--- config.mk ---
export PLATFORM = asap7
export DESIGN_NAME = cipher_dma_writer_flat
export DESIGN_NICKNAME = d
export VERILOG_FILES = /design/src/rtl/cipher_dma_writer_if.sv /design/src/rtl/cipher_dma_writer.sv /design/src/flat_wrapper.sv
export SDC_FILE = /design/constraint.sdc
export NUM_CORES = 1
export LEC_CHECK = 0
export BUFFER_PORTS_ARGS = -buffer_cell BUFx4_ASAP7_75t_R
export CORE_MARGIN = 3
export CORE_UTILIZATION = 38
export CORNER = BC
export DETAILED_ROUTE_END_ITERATION = 16
export GPL_ROUTABILITY_DRIVEN = 0
export REMOVE_ABC_BUFFERS = 1
export SLEW_MARGIN = 5
export SYNTH_ARGS = -nofsm -noshare
export SYNTH_HDL_FRONTEND = slang
export SYNTH_SLANG_ARGS = --single-unit
--- constraint.sdc ---
# times in ps, capacitances in fF
create_clock -name clk -period 650 [get_ports clk]
set_input_delay 0 -clock clk [delete_from_list [all_inputs] [get_ports clk]]
set_output_delay 0 -clock clk [all_outputs]
set_load 2 [all_outputs]
--- src/rtl/cipher_dma_writer_if.sv ---
// Avalon-MM write-master bus used by the cipher DMA writer.
//
// Signals:
//   master_address      byte address of the current write
//   master_writedata    write data word
//   master_write        write request
//   master_waitrequest  slave stall; a write completes when it is low
//
// Modports:
//   master  driven by the DMA writer
//   slave   driven by the memory or interconnect side
interface cipher_dma_writer_if #(
  parameter int MASTER_ADDRESSWIDTH = 26,
  parameter int DATAWIDTH           = 32
);
  logic [MASTER_ADDRESSWIDTH-1:0] master_address;
  logic [DATAWIDTH-1:0]           master_writedata;
  logic                           master_write;
  logic                           master_waitrequest;

  modport master (
    output master_address,
    output master_writedata,
    output master_write,
    input  master_waitrequest
  );

  modport slave (
    input  master_address,
    input  master_writedata,
    input  master_write,
    output master_waitrequest
  );
endinterface

--- src/rtl/cipher_dma_writer.sv ---
// Cipher DMA writer: buffers 64-bit cipher blocks in a small FIFO and writes
// each block to memory as two 32-bit Avalon writes (high word first).
//
// Ports:
//   clk, reset_n            clock, synchronous active-low reset
//   start                   one-cycle job start pulse (accepted in IDLE/DONE)
//   base_addr, block_count  job parameters, sampled on accepted start
//   in_valid, in_data       cipher block stream, no backpressure
//   avm                     Avalon write master (cipher_dma_writer_if.master)
//   busy, done              job in progress / job complete (level)
//   overflow                sticky: a block was dropped on a full FIFO
//   blocks_written          blocks fully written in the current job
module cipher_dma_writer #(
  parameter int MASTER_ADDRESSWIDTH = 26,
  parameter int DATAWIDTH           = 32,
  parameter int FIFO_DEPTH          = 8,
  parameter int COUNTWIDTH          = 14
) (
  input  logic                           clk,
  input  logic                           reset_n,
  input  logic                           start,
  input  logic [MASTER_ADDRESSWIDTH-1:0] base_addr,
  input  logic [COUNTWIDTH-1:0]          block_count,
  input  logic                           in_valid,
  input  logic [63:0]                    in_data,
  cipher_dma_writer_if.master            avm,
  output logic                           busy,
  output logic                           done,
  output logic                           overflow,
  output logic [COUNTWIDTH-1:0]          blocks_written
);

  localparam int PTR_W = $clog2(FIFO_DEPTH);
  localparam int CNT_W = PTR_W + 1;

  typedef enum logic [2:0] {IDLE, WAIT_DATA, WRITE_HI, WRITE_LO, DONE} state_e;

  state_e                         state_q, state_d;
  logic [63:0]                    fifo_mem_q [FIFO_DEPTH];
  logic [63:0]                    fifo_mem_d [FIFO_DEPTH];
  logic [PTR_W-1:0]               wr_ptr_q, wr_ptr_d, rd_ptr_q, rd_ptr_d;
  logic [CNT_W-1:0]               fifo_cnt_q, fifo_cnt_d;
  logic [MASTER_ADDRESSWIDTH-1:0] cur_addr_q, cur_addr_d;
  logic [COUNTWIDTH-1:0]          job_count_q, job_count_d;
  logic [COUNTWIDTH-1:0]          blocks_written_q, blocks_written_d;
  logic [MASTER_ADDRESSWIDTH-1:0] master_address_q, master_address_d;
  logic [DATAWIDTH-1:0]           master_writedata_q, master_writedata_d;
  logic                           master_write_q, master_write_d;
  logic                           busy_q, busy_d;
  logic                           done_q, done_d;
  logic                           overflow_q, overflow_d;

  logic                           fifo_full, write_ok, push, pop, accept_start;
  logic [63:0]                    head, next_head;
  logic [COUNTWIDTH-1:0]          bw_inc;
  logic [MASTER_ADDRESSWIDTH-1:0] addr_next;

  // Handshake decode and FIFO head selection. After a pop the next head is
  // the following FIFO entry, or the block arriving this very cycle when the
  // FIFO held only the block being retired, so back-to-back blocks never
  // need a WAIT_DATA bubble.
  always_comb begin
    fifo_full    = (fifo_cnt_q == CNT_W'(FIFO_DEPTH));
    write_ok     = master_write_q && !avm.master_waitrequest;
    pop          = (state_q == WRITE_LO) && write_ok;
    accept_start = start && ((state_q == IDLE) || (state_q == DONE));
    push         = in_valid && busy_q && (!fifo_full || pop);
    head         = fifo_mem_q[rd_ptr_q];
    next_head    = (fifo_cnt_q > CNT_W'(1)) ? fifo_mem_q[rd_ptr_q + PTR_W'(1)] : in_data;
    bw_inc       = blocks_written_q + COUNTWIDTH'(1);
    addr_next    = cur_addr_q + MASTER_ADDRESSWIDTH'(8);
  end

  // Next-state logic for the FIFO, the job FSM and every registered output.
  // Bus outputs default to holding, which keeps them stable under waitrequest.
  always_comb begin
    state_d            = state_q;
    fifo_mem_d         = fifo_mem_q;
    wr_ptr_d           = wr_ptr_q;
    rd_ptr_d           = rd_ptr_q;
    fifo_cnt_d         = fifo_cnt_q;
    cur_addr_d         = cur_addr_q;
    job_count_d        = job_count_q;
    blocks_written_d   = blocks_written_q;
    master_address_d   = master_address_q;
    master_writedata_d = master_writedata_q;
    master_write_d     = master_write_q;
    busy_d             = busy_q;
    done_d             = done_q;
    overflow_d         = overflow_q;

    if (push) begin
      fifo_mem_d[wr_ptr_q] = in_data;
      wr_ptr_d             = wr_ptr_q + PTR_W'(1);
    end
    if (pop) begin
      rd_ptr_d = rd_ptr_q + PTR_W'(1);
    end
    case ({push, pop})
      2'b10:   fifo_cnt_d = fifo_cnt_q + CNT_W'(1);
      2'b01:   fifo_cnt_d = fifo_cnt_q - CNT_W'(1);
      default: fifo_cnt_d = fifo_cnt_q;
    endcase
    if (in_valid && busy_q && !push) begin
      overflow_d = 1'b1;
    end

    case (state_q)
      IDLE, DONE: begin
        if (accept_start) begin
          cur_addr_d       = base_addr;
          job_count_d      = block_count;
          wr_ptr_d         = '0;
          rd_ptr_d         = '0;
          fifo_cnt_d       = '0;
          overflow_d       = 1'b0;
          blocks_written_d = '0;
          if (block_count == '0) begin
            state_d = DONE;
            busy_d  = 1'b0;
            done_d  = 1'b1;
          end else begin
            state_d = WAIT_DATA;
            busy_d  = 1'b1;
            done_d  = 1'b0;
          end
        end
      end
      WAIT_DATA: begin
        if (fifo_cnt_q != '0) begin
          state_d            = WRITE_HI;
          master_write_d     = 1'b1;
          master_address_d   = cur_addr_q;
          master_writedata_d = DATAWIDTH'(head[63:32]);
        end
      end
      WRITE_HI: begin
        if (write_ok) begin
          state_d            = WRITE_LO;
          master_address_d   = cur_addr_q + MASTER_ADDRESSWIDTH'(4);
          master_writedata_d = DATAWIDTH'(head[31:0]);
        end
      end
      WRITE_LO: begin
        if (write_ok) begin
          cur_addr_d       = addr_next;
          blocks_written_d = bw_inc;
          if (bw_inc == job_count_q) begin
            state_d        = DONE;
            master_write_d = 1'b0;
            busy_d         = 1'b0;
            done_d         = 1'b1;
          end else if ((fifo_cnt_q > CNT_W'(1)) || push) begin
            state_d            = WRITE_HI;
            master_address_d   = addr_next;
            master_writedata_d = DATAWIDTH'(next_head[63:32]);
          end else begin
            state_d        = WAIT_DATA;
            master_write_d = 1'b0;
          end
        end
      end
      default: state_d = IDLE;
    endcase
  end

  // State and control registers; reset abandons any job and drops the bus.
  always_ff @(posedge clk) begin
    if (!reset_n) begin
      state_q            <= IDLE;
      wr_ptr_q           <= '0;
      rd_ptr_q           <= '0;
      fifo_cnt_q         <= '0;
      cur_addr_q         <= '0;
      job_count_q        <= '0;
      blocks_written_q   <= '0;
      master_address_q   <= '0;
      master_writedata_q <= '0;
      master_write_q     <= 1'b0;
      busy_q             <= 1'b0;
      done_q             <= 1'b0;
      overflow_q         <= 1'b0;
    end else begin
      state_q            <= state_d;
      wr_ptr_q           <= wr_ptr_d;
      rd_ptr_q           <= rd_ptr_d;
      fifo_cnt_q         <= fifo_cnt_d;
      cur_addr_q         <= cur_addr_d;
      job_count_q        <= job_count_d;
      blocks_written_q   <= blocks_written_d;
      master_address_q   <= master_address_d;
      master_writedata_q <= master_writedata_d;
      master_write_q     <= master_write_d;
      busy_q             <= busy_d;
      done_q             <= done_d;
      overflow_q         <= overflow_d;
    end
  end

  // FIFO storage needs no reset: the pointers alone define what is valid.
  always_ff @(posedge clk) begin
    fifo_mem_q <= fifo_mem_d;
  end

  assign avm.master_address   = master_address_q;
  assign avm.master_writedata = master_writedata_q;
  assign avm.master_write     = master_write_q;
  assign busy                 = busy_q;
  assign done                 = done_q;
  assign overflow             = overflow_q;
  assign blocks_written       = blocks_written_q;

endmodule

--- src/flat_wrapper.sv ---
// flat-port wrapper written by rule: the top's interface ports become plain ports
module cipher_dma_writer_flat 
#(
  parameter int MASTER_ADDRESSWIDTH = 26,
  parameter int DATAWIDTH           = 32,
  parameter int FIFO_DEPTH          = 8,
  parameter int COUNTWIDTH          = 14
)
  (clk, reset_n, start, base_addr, block_count, in_valid, in_data, busy, done, overflow, blocks_written, avm_master_address, avm_master_writedata, avm_master_write, avm_master_waitrequest);
  cipher_dma_writer_if #(.MASTER_ADDRESSWIDTH(MASTER_ADDRESSWIDTH), .DATAWIDTH(DATAWIDTH)) avm_i ();
  input  logic clk;
  input  logic reset_n;
  input  logic start;
  input  logic [MASTER_ADDRESSWIDTH-1:0] base_addr;
  input  logic [COUNTWIDTH-1:0] block_count;
  input  logic in_valid;
  input  logic [63:0] in_data;
  output logic busy;
  output logic done;
  output logic overflow;
  output logic [COUNTWIDTH-1:0] blocks_written;
  output wire logic [$bits(avm_i.master_address)-1:0] avm_master_address;
  output wire logic [$bits(avm_i.master_writedata)-1:0] avm_master_writedata;
  output wire logic [$bits(avm_i.master_write)-1:0] avm_master_write;
  input wire logic [$bits(avm_i.master_waitrequest)-1:0] avm_master_waitrequest;
  assign avm_master_address = avm_i.master_address;
  assign avm_master_writedata = avm_i.master_writedata;
  assign avm_master_write = avm_i.master_write;
  assign avm_i.master_waitrequest = avm_master_waitrequest;
  cipher_dma_writer #(.MASTER_ADDRESSWIDTH(MASTER_ADDRESSWIDTH), .DATAWIDTH(DATAWIDTH), .FIFO_DEPTH(FIFO_DEPTH), .COUNTWIDTH(COUNTWIDTH)) u_core (.clk(clk), .reset_n(reset_n), .start(start), .base_addr(base_addr), .block_count(block_count), .in_valid(in_valid), .in_data(in_data), .avm(avm_i), .busy(busy), .done(done), .overflow(overflow), .blocks_written(blocks_written));
endmodule
== Yosys cells after proc, flatten, opt, wreduce, memory -nomap -nowiden ==
Cells that the tools add are included.

* Bits of input ports: 109
* Word-level logic and storage cells: 141
* Output and inout bits: 76
* Register bits after elaboration: 641

* Multiplexer cells: 63
* Add/subtract/negate cells: 7
* Eq/ne operators: 16
* Magnitude comparators: 5
* Reduce and logical (&&, ||, !) cells: 26
* Bitwise logic cells: 3

{| class="wikitable"
|+ Operator list
! operator !! count
|-
| 512-bit bitwise mux || 1
|-
| 64-bit binary-select mux with 3-bit select || 2
|-
| 64-bit two-way mux || 6
|-
| 64-bit demux with 3-bit select || 1
|-
| 26-bit two-way mux || 7
|-
| 32-bit two-way mux || 5
|-
| 32-bit one-hot mux with 3 select lines || 1
|-
| 26-bit one-hot mux with 3 select lines || 1
|-
| 26-bit one-hot mux with 2 select lines || 1
|-
| 3-bit two-way mux || 12
|-
| 14-bit two-way mux || 2
|-
| 14-bit one-hot mux with 2 select lines || 1
|-
| 26-bit by 3-bit adder with 26-bit output, second input constant || 1
|-
| 26-bit by 4-bit adder with 26-bit output, second input constant || 1
|-
| 1-bit two-way mux || 15
|-
| 14-bit by 1-bit adder with 14-bit output, second input constant || 1
|-
| 14-bit == test || 1
|-
| 14-bit logical NOT || 1
|-
| 4-bit greater-or-equal comparator, second input constant || 3
|-
| 3-bit inverter with 4-bit output || 3
|-
| 3-bit one-hot mux with 4 select lines || 1
|-
| 4-bit AND reduction || 3
|-
| 4-bit two-way mux || 2
|-
| 2-bit by 1-bit != test with 1-bit output, second input constant || 4
|-
| 27 further kinds || 44
|}

== Longest topological paths before layout ==
Gate-level depths: netlist (run 1).

* Depth in word-level cells: 10
* Mapped depth: 11
* Gate-level depth less buffers: 7

== Worst setup path after synthesis (run 1) ==
Ideal clock, no wire load.

* Path kind: reg-to-reg
* Start point: register u_core.blocks_written_q[5] (netlist: u_core.blocks_written[5])
* End point: register u_core.master_writedata_q[10] (netlist: u_core.avm.master_writedata[10])
* Setup time: 13.1 ps
* Arrival: 298.4 ps
* Setup slack: 338.4 ps
* Cell stages (with the launch flop): 12
* Path through: DFFHQNx1 BUFx4f OR5x1 BUFx3 OR4x1 OR4x1 OA211x2 OR4x2 BUFx3 BUFx3 AND4x1 AOI211x1

* Longest elaborated chain between the ends: 4

{| class="wikitable"
|+ RTL lines
! element !! RTL line !! source
|-
| start, declared || cipher_dma_writer.sv:45 || <nowiki>logic [COUNTWIDTH-1:0] blocks_written_q, blocks_written_d;</nowiki>
|-
| start signal, assigned || cipher_dma_writer.sv:190 || <nowiki>blocks_written_q <= blocks_written_d;</nowiki>
|-
| 14-bit by 1-bit adder with 14-bit output || cipher_dma_writer.sv:70 || <nowiki>bw_inc = blocks_written_q + COUNTWIDTH'(1);</nowiki>
|-
| 14-bit == test || cipher_dma_writer.sv:148 || <nowiki>if (bw_inc == job_count_q) begin</nowiki>
|-
| 2-bit != test (no source line) || - ||
|-
| 6-bit AND reduction (no source line) || - ||
|-
| end signal, assigned || cipher_dma_writer.sv:192 || <nowiki>master_writedata_q <= master_writedata_d;</nowiki>
|-
| end, declared || cipher_dma_writer.sv:47 || <nowiki>logic [DATAWIDTH-1:0] master_writedata_q, master_writedata_d;</nowiki>
|}

No other way between the ends.
A chain may end at the register's enable or synchronous reset.

== Worst setup path in the final report (run 1) ==
* Start point: register u_core.rd_ptr_q[0]
* End point: register u_core.master_writedata_q[3] (netlist: u_core.avm.master_writedata[3])

* Longest elaborated chain between the ends: 10
* Elaborated cells on any way between the ends: 16
* Classes of those cells: add/sub: 1; mux: 13; bitwise: 2

{| class="wikitable"
|+ RTL lines
! element !! RTL line !! source
|-
| start, declared || cipher_dma_writer.sv:41 || <nowiki>logic [PTR_W-1:0] wr_ptr_q, wr_ptr_d, rd_ptr_q, rd_ptr_d;</nowiki>
|-
| start signal, assigned || cipher_dma_writer.sv:186 || <nowiki>rd_ptr_q <= rd_ptr_d;</nowiki>
|-
| 3-bit by 1-bit adder with 3-bit output || cipher_dma_writer.sv:69 || <nowiki>next_head = (fifo_cnt_q > CNT_W'(1)) ? fifo_mem_q[rd_ptr_q + PTR_W'(1)] : in_data;</nowiki>
|-
| 3-bit inverter with 4-bit output (not written as such) || cipher_dma_writer.sv:69 ||
|-
| 64-bit binary-select mux with 3-bit select || cipher_dma_writer.sv:69 ||
|-
| 64-bit two-way mux (not written as such) (2 in series) || cipher_dma_writer.sv:69 ||
|-
| 64-bit two-way mux || cipher_dma_writer.sv:69 ||
|-
| 32-bit two-way mux || cipher_dma_writer.sv:153 || <nowiki>end else if ((fifo_cnt_q > CNT_W'(1)) || push) begin</nowiki>
|-
| 32-bit two-way mux || cipher_dma_writer.sv:148 ||
|-
| 32-bit two-way mux || cipher_dma_writer.sv:145 || <nowiki>if (write_ok) begin</nowiki>
|-
| 32-bit one-hot mux with 3 select lines * || cipher_dma_writer.sv:108 || <nowiki>case (state_q)</nowiki>
|}

Mark *: on every way between the ends. The rest lies on a longest branch, timed or not. The select of a mux whose other input is x is not followed.

==> run summary, run 1 <==
area delta synth->final: 13.52%
area occupied by multi-input gates: 250.4 sq um
ys flop type: DFFHQNx1
DR vias: 35430
core area: 0.001226 sq mm
final hold violation count: 0
Post-Syn Area per Cell: 0.1244 sq um
Reg clk slew, reported paths: 20 ps
die height: 41.28 um
global-route wire length before repair: 18.24 mm
sequential cell area fraction in the yosys report: 39.52%
critical path class: reg2reg
clock group share of total power: 22.6%
reg-to-reg slack, setup: 194 ps
WL M4: 1.036 mm
P_sw: 1.552 mW
asr flop ratio synth: 0%
PortBufs: 184
Worst Path Max Fanout: 72
setup violators final: 0
clock root cell: BUFx8
Clock Path Buffers: 3
share of total power in sequential cells: 43.0%
M3 WL: 5.762 mm
H-tree depth: 2
switch share: 30.16%
Pwr Density: 9583 mW/mm^2
GRT Overall Usage: 8.347%
vias per inst: 7.663
Antenna Cells: 0
critical path's slowest cell: DFFHQNx3
Syn. warnings: 1
status: completed
initial core utilization: 38.57%
post-DR wirelength/cell: 2.664 um
Slew headroom: 7.439%
Worst Hold End: u_core.fifo_mem_q[87]
DR iter-0 viols: 870
max incr delay on CP: 105 ps
Setup Skew: 9.668 ps
post_cts resized: 0
HP Class: in2reg
number of remaining DRC errors: 0
max-slew violations: 0
Final period util: 70.19%
Reg-to-Reg Start: u_core.rd_ptr_q[0]
CP cell instances: INVx3 > BUFx6f > NAND2x1 > OA222x2 > AO21x1 > AND4x1 > AOI211x1
Tmin final: 456.2 ps
total wire length: 12.32 mm
CTS Buf Count: 37
Critical Path AT: 518 ps
filler-free cell count of the finished design: 4624
CTS tree: done
Int Pwr: 3.593 mW
crit end category: flop
reg-to-reg endpoint: u_core.avm.master_writedata[3]
leakage: 354.7 nW
number of synthesized register bits: 641
antenna violation net count after detailed routing: 0
Die W: 41.28 um
unrepaired setup endpoints after global routing: no
Fmax: 2192 MHz
IR drop worst, VDD: 3076 uV
First-pass DRT Iterations: 4
CP startpoint kind: flop
CP Data Required Time: 711 ps
Max Cap Viol: 0
sequential cell area: 187.0 sq um
worst r2r path cells: 7
combinational power share: 34.4%
vias in the first global route: 31460
I/O pins: 185
Slew @ Worst Pin: 296.2 ps
Syn Inst Count: 3802
Die ar.: 0.001704 sq mm
Post-Place Cells: 3981
nets@finish: 4386
FILL cells: 6242
Post-DP HPWL: 7.063 mm
Post-Synthesis Cell Area: 473.0 sq um
wl on M2: 5.208 mm
fraction of layout cells with a size suffix above 1: 35.64%
clock latency at the later pin of the worst-skew pair: 78 ps
Sink Count: 641
Row Count: 129
Synth cell types: 40
largest net degree at the start of global routing: 115
hold_sp: in_data[23]
GR Overflow Total: 0
Fin Setup TNS: 0 ps
hold path cells: 7
[state kept, by name (all words and copies together), names as in the netlist]
name	cells
u_core.fifo_mem_q	512
u_core.avm.master_writedata	32
u_core.avm.master_address	26
u_core.cur_addr_q	26
u_core.blocks_written	14
u_core.job_count_q	14
u_core.fifo_cnt_q	4
u_core.rd_ptr_q	3
u_core.state_q	3
u_core.wr_ptr_q	3
u_core.avm.master_write	1
u_core.busy	1
u_core.done	1
u_core.overflow	1
[cells by family (layout without fill, tap and decap cells)]
logic type | Yosys count | after routing | synth area share, %
xor+xnor | 40 | 40 | 1.356
buf+inv | 585 | 1084 | 7.719
simple gates | 1168 | 1168 | 22.06
flops | 641 | 641 | 39.52
compound gates | 1368 | 1368 | 29.35
[cells in the mapped netlist (7+ instances only)]
cell type / instances / area, sq um
AO21x1: 876 / 76.63
DFFHQNx1: 641 / 186.9
NOR2x1: 553 / 48.38
BUFx2: 354 / 25.81
AND2x2: 284 / 24.84
INVx1: 222 / 9.710
OA21x2: 140 / 14.29
OA211x2: 125 / 14.58
NAND2x1: 119 / 10.41
AND3x1: 61 / 5.336
AO221x1: 61 / 8.894
AND4x1: 43 / 4.389
OR3x1: 40 / 3.499
AOI211x1: 36 / 6.299
OAI21x1: 36 / 4.199
OA222x2: 25 / 4.374
OR4x1: 23 / 2.347
XNOR2x2: 21 / 3.368
XOR2x2: 19 / 3.047
AO32x1: 18 / 2.100
OR2x2: 16 / 1.400
AOI21x1: 14 / 1.633
OA33x2: 13 / 1.895
OR5x1: 11 / 1.283
AND5x1: 9 / 1.050
AO22x1: 7 / 0.9185
[critical path: cells and delay by family (launching register included)]
kind            cells  cell delay, ps
compound gates      3              66
buf+inv             2              89
flops               1             105
simple gates        2             113
[timing repair]
item / CTS / global route
endpoints found under the hold margin: 615 / 0
hold buffers: 580 / 0
setup buffers: 0 / 0
setup endpoints to repair: 0 / 0
[metal layers]
layer  GRT usage (%)  vias up  share of wire, %
M1                 -    13920                 -
M2             20.31    19540                42
M3             16.71     1764                47
M4             1.771      203               8.4
M5             1.568        2               2.5
M6                 0        0                 0
M7                 0        -                 0
[area by class of cell]
| cell class | instances | share of cell area [%] |
|---|---|---|
| clock buffer | 48 | 2.444 |
| timing repair buffer | 799 | 12.10 |
| sequential | 641 | 34.83 |
| clock inverter | 15 | 0.4236 |
| inverter | 222 | 1.822 |
| multi-input combinational | 2576 | 46.63 |
| tap | 323 | 1.754 |
[worst max-delay path by stage]
stage / startpoint / end / cells past startpoint
after floorplan: u_core.rd_ptr_q[1] / u_core.avm.master_writedata[24] / 6
after global placement: u_core.state_q[1] / u_core.fifo_mem_q[395] / 8
after detailed placement: u_core.state_q[1] / u_core.fifo_mem_q[427] / 8
after CTS: u_core.state_q[1] / u_core.fifo_mem_q[82] / 9
after global routing: u_core.rd_ptr_q[0] / u_core.avm.master_writedata[3] / 7
final: u_core.rd_ptr_q[0] / u_core.avm.master_writedata[3] / 7
[through the flow]
step	power, mW	hold slack (ps)	util, %	instance area [sq um]	worst slack, ps
after global placement	3.901	26.69	39.08	479.2	224.3
after floorplan	3.614	-0.5375	-	446.2	-885.8
final	5.145	6.856	43.78	536.9	193.8
after CTS	5.158	0.09751	43.78	536.9	219.7
after global routing	5.298	1.256	43.78	536.9	180.4
after detailed placement	3.901	26.78	39.08	479.2	223.7
[layout by cell type (no fill, tap or decap), types with 13 or more instances in the layout]
cell type  count
AO21x1       876
DFFHQNx1     638
BUFx2        582
NOR2x1       551
AND2x2       284
INVx1        219
BUFx4        184
OA21x2       140
OA211x2      125
NAND2x1      119
AO221x1       61
AND3x1        54
AND4x1        43
OR3x1         40
OAI21x1       36
AOI211x1      36
BUFx16f       32
OA222x2       25
OR4x1         23
XNOR2x2       21
BUFx3         21
XOR2x2        19
AO32x1        18
OR2x2         16
AOI21x1       14
BUFx6f        14
OA33x2        13
[power by group through the flow]
stage                     Clock (mW)  Sequential (mW)  Combinational, mW
after global placement             0             2.27               1.63
after floorplan                    0             2.23               1.38
after global routing            1.22             2.23               1.85
after CTS                       1.17             2.21               1.77
final                           1.16             2.21               1.77
after detailed placement           0             2.27               1.64
(Power assumes the default switching activity.)
==> run 2, diff against run 1 <==
==> constraint.sdc (replaced) <==
# times in ps, capacitances in fF
create_clock -name clk -period 381 [get_ports clk]
set_input_delay 0 -clock clk [delete_from_list [all_inputs] [get_ports clk]]
set_output_delay 0 -clock clk [all_outputs]
set_load 2 [all_outputs]
==> run 2 against run 1 <==
  * Via count is 0.10% lower
  * Critical path depth is 1 higher
  * First-iteration DRC count is 5.7% lower
  * Sequential cell count stayed put
  * Combinational power is 72% higher
  * Sequential share of layout area is 0.46 points lower
  * Die area stayed put
  * Maximum frequency is 25% higher
  * Worst hold slack worse by 0.49 ps
  * Sequential power is 71% higher
==> run summary, run 2 (synthesis results as in run 1) <==
Worst Hold End: u_core.cur_addr_q[7]
hold path cells: 7
M3 WL: 5.664 mm
Post-Place Cells: 4041
Clock Path Buffers: 3
final hold slack: 6.363 ps
Die ar.: 0.001704 sq mm
Final period util: 95.92%
Row Count: 129
CP Data Required Time: 445 ps
total wire length: 12.20 mm
nets@finish: 4444
Tmin final: 365.5 ps
clock root cell: BUFx8
Post-DP HPWL: 7.513 mm
HP Class: in2reg
Final Power: 8.822 mW
post_cts resized: 0
Setup Skew: 7.288 ps
initial core utilization: 38.57%
status: completed
I/O pins: 185
Fin Setup TNS: 0 ps
worst r2r path cells: 8
antenna violation net count after detailed routing: 0
Reg clk slew, reported paths: 16 ps
number of remaining DRC errors: 0
Worst Path Max Fanout: 38
Post-DP Area: 486.5 sq um
GRT Overall Usage: 8.287%
core area: 0.001226 sq mm
max-slew violations: 0
Place WS: 18.93 ps
CTS Buf Count: 36
Max Cap Viol: 0
Fmax: 2736 MHz
clock latency at the later pin of the worst-skew pair: 76 ps
Sink Count: 641
DR iter-0 viols: 820
Slew headroom: 37.62%
largest net degree at the start of global routing: 111
area delta synth->final: 15.03%
fin util: 44.37%
reg-to-reg endpoint: u_core.avm.master_address[3]
wl on M2: 5.198 mm
hold_sp: base_addr[7]
H-tree depth: 2
most frequent cells in the layout: 876 x AO21x1, 638 x DFFHQNx1, 585 x BUFx2
CP startpoint kind: flop
vias in the first global route: 31530
die height: 41.28 um
Antenna Cells: 0
GR Overflow Total: 0
commonest non-fill, non-tap cell in the layout: AO21x1
final hold violation count: 0
Reg-to-Reg Start: u_core.blocks_written[4]
reg-to-reg slack, setup: 16 ps
filler-free cell count of the finished design: 4683
unrepaired setup endpoints after global routing: no
WL M4: 1.069 mm
CTS tree: done
FILL cells: 6223
Critical Path AT: 429 ps
Die W: 41.28 um
First-pass DRT Iterations: 4
max reg flops: 512
fraction of layout cells with a size suffix above 1: 36.51%
Slew @ Worst Pin: 199.6 ps
setup violators final: 0
vias per inst: 7.559
DR vias: 35400
critical path class: reg2reg
Setup WS post-layout: 15.55 ps
PortBufs: 184
IR drop worst, VDD: 7125 uV
global-route wire length before repair: 18.20 mm
finished layout cell area: 544.1 sq um
leakage: 365.5 nW
Pwr Density: 16210 mW/mm^2
Top reg by flops: u_core.fifo_mem_q
post-DR wirelength/cell: 2.605 um
crit end category: flop
run 2: repair_timing:
| action | CTS | global route |
|---|---|---|
| setup buffers | 0 | 0 |
| endpoints found under the hold margin | 615 | 0 |
| hold buffers | 579 | 0 |
run 2: metal layers:
layer	share of wire, %	global-route usage [%]
M2	43	20.46
M3	46	16.42
M4	8.8	1.768
M5	2.2	1.442
M6	0	0
M7	0	0
run 2: worst max-delay path by stage:
stage	end	from
after floorplan	u_core.avm.master_writedata[24]	u_core.rd_ptr_q[1]
after global placement	u_core.avm.master_writedata[24]	u_core.blocks_written[4]
after detailed placement	u_core.avm.master_writedata[24]	u_core.blocks_written[4]
after CTS	u_core.avm.master_writedata[18]	u_core.blocks_written[4]
after global routing	u_core.avm.master_writedata[18]	u_core.blocks_written[4]
final	u_core.avm.master_address[3]	u_core.blocks_written[4]
run 2: cell type report:
cell class | count | area [sq um] | share of cell area [%]
Sequential cell | 641 | 187.0 | 34.37
Timing Repair Buffer | 858 | 72.16 | 13.26
Tap cell | 323 | 9.419 | 1.731
Inverter | 222 | 9.783 | 1.798
Multi-Input combinational cell | 2576 | 250.4 | 46.02
Clock buffer | 55 | 14.03 | 2.578
Clock inverter | 8 | 1.327 | 0.2439
run 2: report_power, final:
part | switching, mW | total (mW) | internal [mW]
clock network | 0.956 | 2.00 | 1.05
logic | 1.27 | 3.04 | 1.78
registers | 0.408 | 3.78 | 3.37
total | 2.63 | 8.82 | 6.19
run 2: critical path: stages, from the launching register on:
cell and delay, ps:
DFFHQNx1 54, OR5x1 55, OR4x1 34, OR4x1 26, OA211x2 29, OR4x2 56
NAND2x2 20, BUFx6f 22, OA211x2 31
